## config.mk

```make
export PLATFORM = asap7
export DESIGN_NAME = adder_subtracter_4bit
export DESIGN_NICKNAME = d
export VERILOG_FILES = /design/src/rtl/alu_pkg.sv /design/src/rtl/full_adder.sv /design/src/rtl/adder_subtracter_4bit.sv
export SDC_FILE = /design/constraint.sdc
export NUM_CORES = 1
export LEC_CHECK = 0
export BUFFER_PORTS_ARGS = -buffer_cell BUFx2_ASAP7_75t_R
export CORE_AREA = 1 1 5.1 5.3
export CORNER = WC
export DETAILED_ROUTE_END_ITERATION = 7
export DIE_AREA = 0 0 6.1 6.3
export GPL_TIMING_DRIVEN = 1
export PLACE_DENSITY_LB_ADDON = 0.08
export SKIP_CTS_REPAIR_TIMING = 1
export SLEW_MARGIN = 20
export SYNTH_ARGS = -nofsm -noshare
export SYNTH_HDL_FRONTEND = slang
export SYNTH_SLANG_ARGS = --single-unit
```

## constraint.sdc

```tcl
# times in ps, capacitances in fF
create_clock -name clk -period 1355 [get_ports clk]
set_input_delay 271 -clock clk [delete_from_list [all_inputs] [get_ports clk]]
set_output_delay 271 -clock clk [all_outputs]
set_load 1 [all_outputs]
```

## src/rtl/alu_pkg.sv

```systemverilog
// Shared ALU constants: datapath width and the SUB opcode encoding.
package alu_pkg;

  localparam int WIDTH = 4;

  localparam logic OP_ADD = 1'b0;
  localparam logic OP_SUB = 1'b1;

endpackage

```

## src/rtl/full_adder.sv

```systemverilog
// One-bit full adder cell used to build the ripple-carry chain.
module full_adder (
  input  logic a,
  input  logic b,
  input  logic cin,
  output logic s,
  output logic cout
);

  logic p;

  assign p    = a ^ b;
  assign s    = p ^ cin;
  assign cout = (a & b) | (cin & p);

endmodule

```

## src/rtl/adder_subtracter_4bit.sv

```systemverilog
// Four-bit two's-complement adder/subtracter with a combinational result
// and a one-cycle registered copy plus zero and signed-overflow flags.
module adder_subtracter_4bit
  import alu_pkg::*;
(
  input  logic             clk,
  input  logic             rst_n,
  input  logic [WIDTH-1:0] a,
  input  logic [WIDTH-1:0] b,
  input  logic             SUB,
  output logic [WIDTH-1:0] s,
  output logic             carry,
  output logic [WIDTH-1:0] s_q,
  output logic             carry_q,
  output logic             zero_q,
  output logic             ovf_q
);

  logic [WIDTH-1:0] b_eff;
  logic [WIDTH:0]   c;
  logic             zero;
  logic             ovf;

  // Subtraction is a + ~b + 1: invert b and inject SUB as the carry-in.
  assign b_eff = b ^ {WIDTH{SUB}};
  assign c[0]  = SUB;

  for (genvar i = 0; i < WIDTH; i++) begin : g_ripple
    full_adder u_fa (
      .a    (a[i]),
      .b    (b_eff[i]),
      .cin  (c[i]),
      .s    (s[i]),
      .cout (c[i+1])
    );
  end

  // For subtraction carry reads as NOT borrow; overflow when the carries
  // into and out of the sign bit disagree.
  assign carry = c[WIDTH];
  assign ovf   = c[WIDTH-1] ^ c[WIDTH];
  assign zero  = (s == '0);

  // Stage boundary: registered result and flags for the flags register.
  always_ff @(posedge clk or negedge rst_n) begin
    if (!rst_n) begin
      s_q     <= '0;
      carry_q <= 1'b0;
      zero_q  <= 1'b0;
      ovf_q   <= 1'b0;
    end else begin
      s_q     <= s;
      carry_q <= carry;
      zero_q  <= zero;
      ovf_q   <= ovf;
    end
  end

endmodule

```

==> results.tsv, run 1 <==
stage	metric	value	unit
outcome	status	completed	
timing	hold_violations	0	
cts	cts_sinks	7	
pwr	pwr-share-seq	36.6	%
finish	utilization	50.6	%
synthesis	syn_avg_cell_area	0.139	um^2
finish	multi_input_area	1.95	um^2
cts	clk_pin_slew	21	ps
timing	period_minus_slack	905	ps
pwr	leakage	0.0635	uW
cts	cts_buffer_depth	2	
pwr	p_switching	4.47	uW
pwr	peakVddDrop	0.474	mV
finish	register_area	2.65	um^2
cts	cts_tree	done	
cts	cts_buffers	3	
placed_design	place.gp.congestion	0.494	
drt	drtAntennaViolNets	0	
synthesis	ys_seq_area_share	47.8	%
timing	fin_crit_sh	66.8	%
setup_path	crit_fanout	4	
placed_design	dp_hpwl	78.1	um
drt	first_pass_iters	2	
floorplanning	initial_core_util	33.9	%
setup_path	worst_setup_path_start_kind	input port	
timing	setup_tns	0	ps
pwr	p_int	10.3	uW
pwr	combPwrFrac	37.2	%
setup_path	timing_worst_setup_path_type	input port to output pin	
job	drv_cap	0	
drt	viasPerCell	3.62	
floorplanning	coreArea	16.4	um^2
drt	wl	79	um
synthesis	syn_inst	40	
synthesis	synth-xor-area-share	11.5	%
timing	fmax	1110	MHz
finish	drive_gt1_share	45.6	%
finish	diodes	0	
finish	layout_common_cells	26 x BUFx2, 14 x INVx1, 7 x DFFASRHQNx1, 7 x TIEHIx1, 3 x FAx1	
timing	tightest_slew	128	ps
pwr	power.share.switching	30.2	%
finish	final_net_count	83	
drt	dr.first_iter.drc_count	6	
synthesis	synth_compound_area_share	1.84	%
cts	root_buffer	BUFx2	
timing	setup_viol	0	
cts	cts_max_level	1	
worst_hold_path	holdCritPathClass	input port to async pin	
floorplanning	rows	15	
setup_path	critical_path_required	1084	ps
pwr	powerDensity	1780	nW/um^2
setup_path	end_kind	output pin	
synthesis	synth_comb_area_leader	buffers and inverters	
global_route	grt_overflow	0	
floorplanning	io_pins	23	
drt	route.m4.wl	18	um
global_route	grt_pass1_wl	133	um
drt	avgRoutedWirePerCell	0.806	um
global_route	grt_pass1_vias	388	
drt	routed-via-count	355	
synthesis	synth_cell_types	12	
pwr	p_clk_share	26.1	%
global_route	grt_use_total	2.82	%
synthesis	synth_fa_ha_area_share	11.0	%
finish	final_common_cell	BUFx2	
synthesis	syn_area	5.56	um^2
drt	wl_m3	34	um
placed_design	io_buffers	22	
global_route	grt_start_max_net_pins	8	
drt	wl_m2	19	um
drt	drc	0	
synthesis	synth_seq_cells	7	
setup_path	arrival	634	ps
finish	area_growth	49.3	%
floorplanning	die_w	6.10	um
floorplanning	fp.dieArea	38.4	um^2
timing	grt_setup_unrepaired	no	
floorplanning	die_h	6.30	um
timing	finalMaxSlewViolations	0	
synthesis	yosys.area_share.simple	10.8	%
synthesis	ys.warnings.count	1	
finish	fillers	96	
timing	relSlewSlack	59.9	%
-- critical path, stage by stage --
cell and delay [ps]:
BUFx2 29, XNOR2x2 61, FAx1 34, INVx1 29, FAx1 63, FAx1 80, INVx1 30, BUFx2 35
-- cell type report --
class | count | area share [%]
Sequential cell | 7 | 32.0
Clock buffer | 4 | 3.51
Tie cell | 7 | 3.69
Inverter | 14 | 7.38
Multi-Input combinational cell | 14 | 23.6
Timing Repair Buffer | 22 | 19.3
Tap cell | 30 | 10.5
-- sequential cells by signal, summed over array words and instances, names as in the netlist --
name,count
carry_q,1
s_q,4
ovf_q,1
zero_q,1
-- stage by stage --
step | area [um^2] | power (uW) | setup slack, ps | instances | hold WS (ps)
CTS | 8.30 | 15.0 | 445 | 98 | 213
global placement | 8.00 | 11.1 | 447 | 94 | 271
detailed placement | 8.00 | 11.1 | 445 | 94 | 271
floorplan | 5.82 | 9.13 | 499 | 46 | 243
finish | 8.30 | 14.8 | 450 | 98 | 214
global route | 8.30 | 15.4 | 431 | 98 | 211
-- worst paths after layout --
check / start / to / slack [ps] / cells after the start
setup / recovery: SUB / s[3] / 450 / 8
hold / removal: rst_n / s_q[1]$_DFF_PN0_ / 214 / 1
max in group asynchronous: rst_n / carry_q$_DFF_PN0_ / 1126 / 1
min in group clk: a[3] / ovf_q$_DFF_PN0_ / 259 / 3
-- Yosys cell counts --
cell | number | area share (%)
OR3x1 | 2 | 3.1
BUFx2 | 4 | 5.2
NAND3x1 | 1 | 2.9
XOR2x2 | 2 | 5.8
NOR2x1 | 1 | 1.6
OA21x2 | 1 | 1.8
DFFASRHQNx1 | 7 | 48
INVx1 | 14 | 11
NAND2x1 | 2 | 3.1
TIEHIx1 | 1 | 0.79
FAx1 | 3 | 11
XNOR2x2 | 2 | 5.8
-- logic make-up after synthesis --
group	count (synthesis)
buffers and inverters	18
AO/OA/AOI/OAI	1
other	1
XOR/XNOR	4
adder cells (fa/ha/maj)	3
AND/OR/NAND/NOR	6
flip-flops	7
-- power by group through the flow --
stage	clock [uW]	sequential, uW	combinational, uW
after floorplan	0	5.49	3.64
after global placement	0	5.50	5.60
after detailed placement	0	5.50	5.63
after CTS	3.95	5.42	5.63
after global routing	4.13	5.46	5.85
final	3.86	5.42	5.50
-- layer usage --
layer / share of wire [%] / vias up / global-route usage, %
M1: - / 147 / -
M2: 24 / 174 / 3.63
M3: 43 / 25 / 4.64
M4: 23 / 9 / 2.64
M5: 8.9 / 0 / 3.37
M6: 0 / 0 / 0
M7: 0 / - / 0
Power figures use the tool's default switching activity.
==> run 2: changes to the inputs <==
clock period = 860 ps   (was 1355 ps; I/O delays follow)
==> run 2 against run 1 <==
Compared with the run above: cell area did not move; setup slack worse by 300 ps; largest cell class unchanged; critical endpoint unchanged; first-iteration DRC count is 67% lower; wire length is 2.5% higher.
==> results.tsv, run 2 (synthesized netlist as in run 1, its figures left out) <==
stage	metric	value	unit
outcome	status	completed	
finish	largest_register_ffs	4	
drt	routed-via-count	357	
timing	setup_viol	0	
drt	viasPerCell	3.64	
setup_path	crit_fanout	4	
drt	first_pass_iters	2	
floorplanning	fp.dieArea	38.4	um^2
finish	utilization	50.6	%
global_route	grt_pass1_vias	390	
global_route	grt_overflow	0	
finish	stdcell_area	8.30	um^2
pwr	powerDensity	2820	nW/um^2
cts	root_buffer	BUFx2	
timing	finalMaxSlewViolations	0	
finish	drive_gt1_share	45.6	%
setup_path	arrival	537	ps
placed_design	dpl_cell_area	8.00	um^2
finish	fillers	123	
floorplanning	die_h	6.30	um
setup_path	timing_worst_setup_path_type	input port to output pin	
drt	dr.first_iter.drc_count	2	
setup_path	end_kind	output pin	
placed_design	io_buffers	22	
finish	diodes	0	
drt	wl	81	um
timing	hold_violations	0	
pwr	leakage	0.0635	uW
floorplanning	initial_core_util	33.9	%
timing	period_minus_slack	709	ps
cts	clk_pin_slew	22	ps
job	drv_cap	0	
pwr	total_power	23.4	uW
finish	final_common_cell	BUFx2	
floorplanning	io_pins	23	
finish	area_growth	49.3	%
placed_design	dp_hpwl	79	um
worst_hold_path	holdCritPathClass	input port to async pin	
timing	grt_setup_unrepaired	no	
timing	setup_tns	0	ps
global_route	grt_use_total	3.09	%
timing	tightest_slew	128	ps
drt	drtAntennaViolNets	0	
floorplanning	rows	15	
cts	cts_sinks	7	
finish	layout_common_cells	26 x BUFx2, 14 x INVx1, 7 x DFFASRHQNx1, 7 x TIEHIx1, 3 x FAx1	
setup_path	worst_setup_path_start_kind	input port	
cts	cts_tree	done	
drt	drc	0	
floorplanning	die_w	6.10	um
global_route	grt_start_max_net_pins	8	
global_route	grt_pass1_wl	144	um
floorplanning	coreArea	16.4	um^2
timing	relSlewSlack	59.9	%
cts	cts_buffer_depth	2	
pwr	peakVddDrop	0.635	mV
timing	fin_crit_sh	82.4	%
drt	avgRoutedWirePerCell	0.827	um
timing	fmax	1410	MHz
finish	final_net_count	83	
finish	top_register	s_q	
placed_design	place_inst	94	
cts	cts_buffers	3	
setup_path	critical_path_required	688	ps
placed_design	place.gp.congestion	0.481	
finish	instances_no_fill	98	
cts	cts_max_level	1	
-- run 2: worst max-delay path: stages --
cell,delay (ps)
BUFx2,29
XNOR2x2,61
FAx1,34
INVx1,29
FAx1,63
FAx1,81
INVx1,32
BUFx2,35
-- run 2: power breakdown --
part	internal (uW)	leakage (uW)	switching (uW)	total (uW)
Combinational	4.37	0.0432	4.29	8.70
Sequential	8.16	0.0165	0.345	8.52
Clock	3.63	0.00377	2.57	6.20
-- run 2: final timing paths --
kind | start | endpoint | depth (start not counted)
max | SUB | s[3] | 8
min | rst_n | s_q[2]$_DFF_PN0_ | 1
max in group asynchronous | rst_n | s_q[1]$_DFF_PN0_ | 1
min in group clk | a[3] | ovf_q$_DFF_PN0_ | 3
-- run 2: area by class of cell --
type | instances | area, um^2 | share of cell area [%]
clock buffers | 4 | 0.292 | 3.51
inverters | 14 | 0.612 | 7.38
multi-input cells | 14 | 1.95 | 23.6
flip-flops and latches | 7 | 2.65 | 32.0
well taps | 30 | 0.875 | 10.5
tie cells | 7 | 0.306 | 3.69
repair buffers | 22 | 1.60 | 19.3
-- run 2: stage by stage --
step / worst slack [ps] / hold slack (ps)
2_1_floorplan: 202 / 144
3_3_place_gp: 151 / 172
5_1_grt: 129 / 113
3_5_place_dp: 148 / 172
4_1_cts: 148 / 114
6_report: 151 / 114
-- run 2: layer usage --
layer / routed length [um] / vias to the layer above / GRT usage (%)
M7: 0 / - / 0
M6: 0 / 0 / 0
M5: 9 / 0 / 3.70
M4: 19 / 10 / 2.75
M3: 33 / 28 / 5.13
M2: 18 / 172 / 4.06
M1: - / 147 / -
==> run 3: changes to the inputs <==
clock period = 640 ps   (was 860 ps; I/O delays follow)
==> run 3 against run 2 <==
Compared with the run above: power is 34% higher; clock power up 34%; largest cell class unchanged; combinational power is 33% higher; global-route usage fell by 0.21 points; setup slack got worse by 130 ps; sequential share of layout area is the same; largest power group unchanged; core utilization unchanged.
==> results.tsv, run 3 (synthesized netlist as in run 1, its figures left out) <==
stage	metric	value	unit
outcome	status	completed	
cts	cts_buffer_depth	2	
timing	setup_tns	0	ps
floorplanning	fp.dieArea	38.4	um^2
floorplanning	rows	15	
timing	relSlewSlack	62.0	%
cts	cts_tree	done	
placed_design	io_buffers	22	
setup_path	worst_setup_path_start_kind	input port	
timing	grt_setup_unrepaired	no	
finish	final_common_cell	BUFx2	
timing	tightest_slew	121	ps
finish	diodes	0	
finish	layout_common_cells	26 x BUFx2, 14 x INVx1, 7 x DFFASRHQNx1, 7 x TIEHIx1, 3 x FAx1	
drt	drc	0	
setup_path	arrival	488	ps
timing	fmax	1620	MHz
floorplanning	initial_core_util	33.9	%
global_route	grt_pass1_wl	132	um
drt	avgRoutedWirePerCell	0.786	um
floorplanning	die_w	6.10	um
global_route	grt_overflow	0	
cts	cts_sinks	7	
drt	dr.first_iter.drc_count	11	
drt	drtAntennaViolNets	0	
setup_path	critPathCapture	s[3]	
finish	final_net_count	83	
worst_hold_path	holdCritPathClass	input port to async pin	
cts	root_buffer	BUFx2	
job	drv_cap	0	
global_route	grt_use_total	2.88	%
placed_design	place.gp.congestion	0.474	
global_route	grt_start_max_net_pins	8	
placed_design	dp_hpwl	75.1	um
global_route	grt_pass1_vias	375	
timing	hold_ws	69.0	ps
cts	cts_buffers	3	
floorplanning	die_h	6.30	um
setup_path	crit_fanout	4	
floorplanning	io_pins	23	
drt	wl	77	um
drt	viasPerCell	3.61	
timing	hold_violations	0	
finish	largest_register_ffs	4	
floorplanning	coreArea	16.4	um^2
setup_path	end_kind	output pin	
cts	clk_pin_slew	21	ps
timing	setup_viol	0	
setup_path	crit_start	SUB	
cts	cts_max_level	1	
drt	first_pass_iters	2	
pwr	powerDensity	3770	nW/um^2
timing	fin_crit_sh	96.2	%
finish	top_register	s_q	
setup_path	critical_path_required	512	ps
pwr	leakage	0.0635	uW
timing	period_minus_slack	616	ps
finish	drive_gt1_share	45.6	%
setup_path	timing_worst_setup_path_type	input port to output pin	
timing	finalMaxSlewViolations	0	
drt	routed-via-count	354	
finish	area_growth	49.3	%
pwr	peakVddDrop	0.867	mV
==> run 3: cell counts in the layout (fill, tap and decap cells not counted) <==
No cell type changed its count.
==> run 3: report_power, final <==
group          leakage (uW)  internal [uW]  switching (uW)
sequential           0.0165           11.0           0.468
combinational        0.0432           5.87            5.66
clock               0.00377           4.88            3.41
total                0.0635           21.7            9.55
==> run 3: layout make-up <==
cell class	count	area, um^2
Clock buffer	4	0.292
Inverter	14	0.612
Tie cell	7	0.306
Fill cell	103	8.11
Timing Repair Buffer	22	1.60
Multi-Input combinational cell	14	1.95
Tap cell	30	0.875
Sequential cell	7	2.65
==> run 3: how the worst min path moves through the flow <==
stage | start | end | slack (ps) | depth (start not counted)
5_1_grt | rst_n | s_q[0]$_DFF_PN0_ | 68 | 1
6_report | rst_n | zero_q$_DFF_PN0_ | 69 | 1
3_3_place_gp | rst_n | zero_q$_DFF_PN0_ | 128 | 1
2_1_floorplan | rst_n | carry_q$_DFF_PN0_ | 100 | 0
4_1_cts | rst_n | zero_q$_DFF_PN0_ | 69 | 1
3_5_place_dp | rst_n | s_q[0]$_DFF_PN0_ | 127 | 1
==> run 3: metrics by stage <==
step                instances  instance area, um^2  setup WS, ps  total power, uW  util [%]
detailed placement         94                 8.00          14.9             23.4      48.8
floorplan                  46                 5.82          70.0             19.3         -
finish                     98                 8.30          24.4             31.3      50.6
global placement           94                 8.00          16.2             23.4      48.8
global route               98                 8.30          7.83             32.7      50.6
CTS                        98                 8.30          14.8             31.6      50.6
==> run 3: metal layers <==
metal | GRT usage [%] | vias up | wire (um)
M4 | 2.87 | 9 | 21
M7 | 0 | - | 0
M5 | 3.70 | 0 | 8
M6 | 0 | 0 | 0
M1 | - | 147 | -
M2 | 3.44 | 173 | 14
M3 | 4.64 | 25 | 32
==> run 3: worst max-delay path: stages <==
cell     delay, ps
BUFx2           29
XNOR2x2         61
FAx1            34
INVx1           29
FAx1            61
FAx1            77
INVx1           32
BUFx2           35
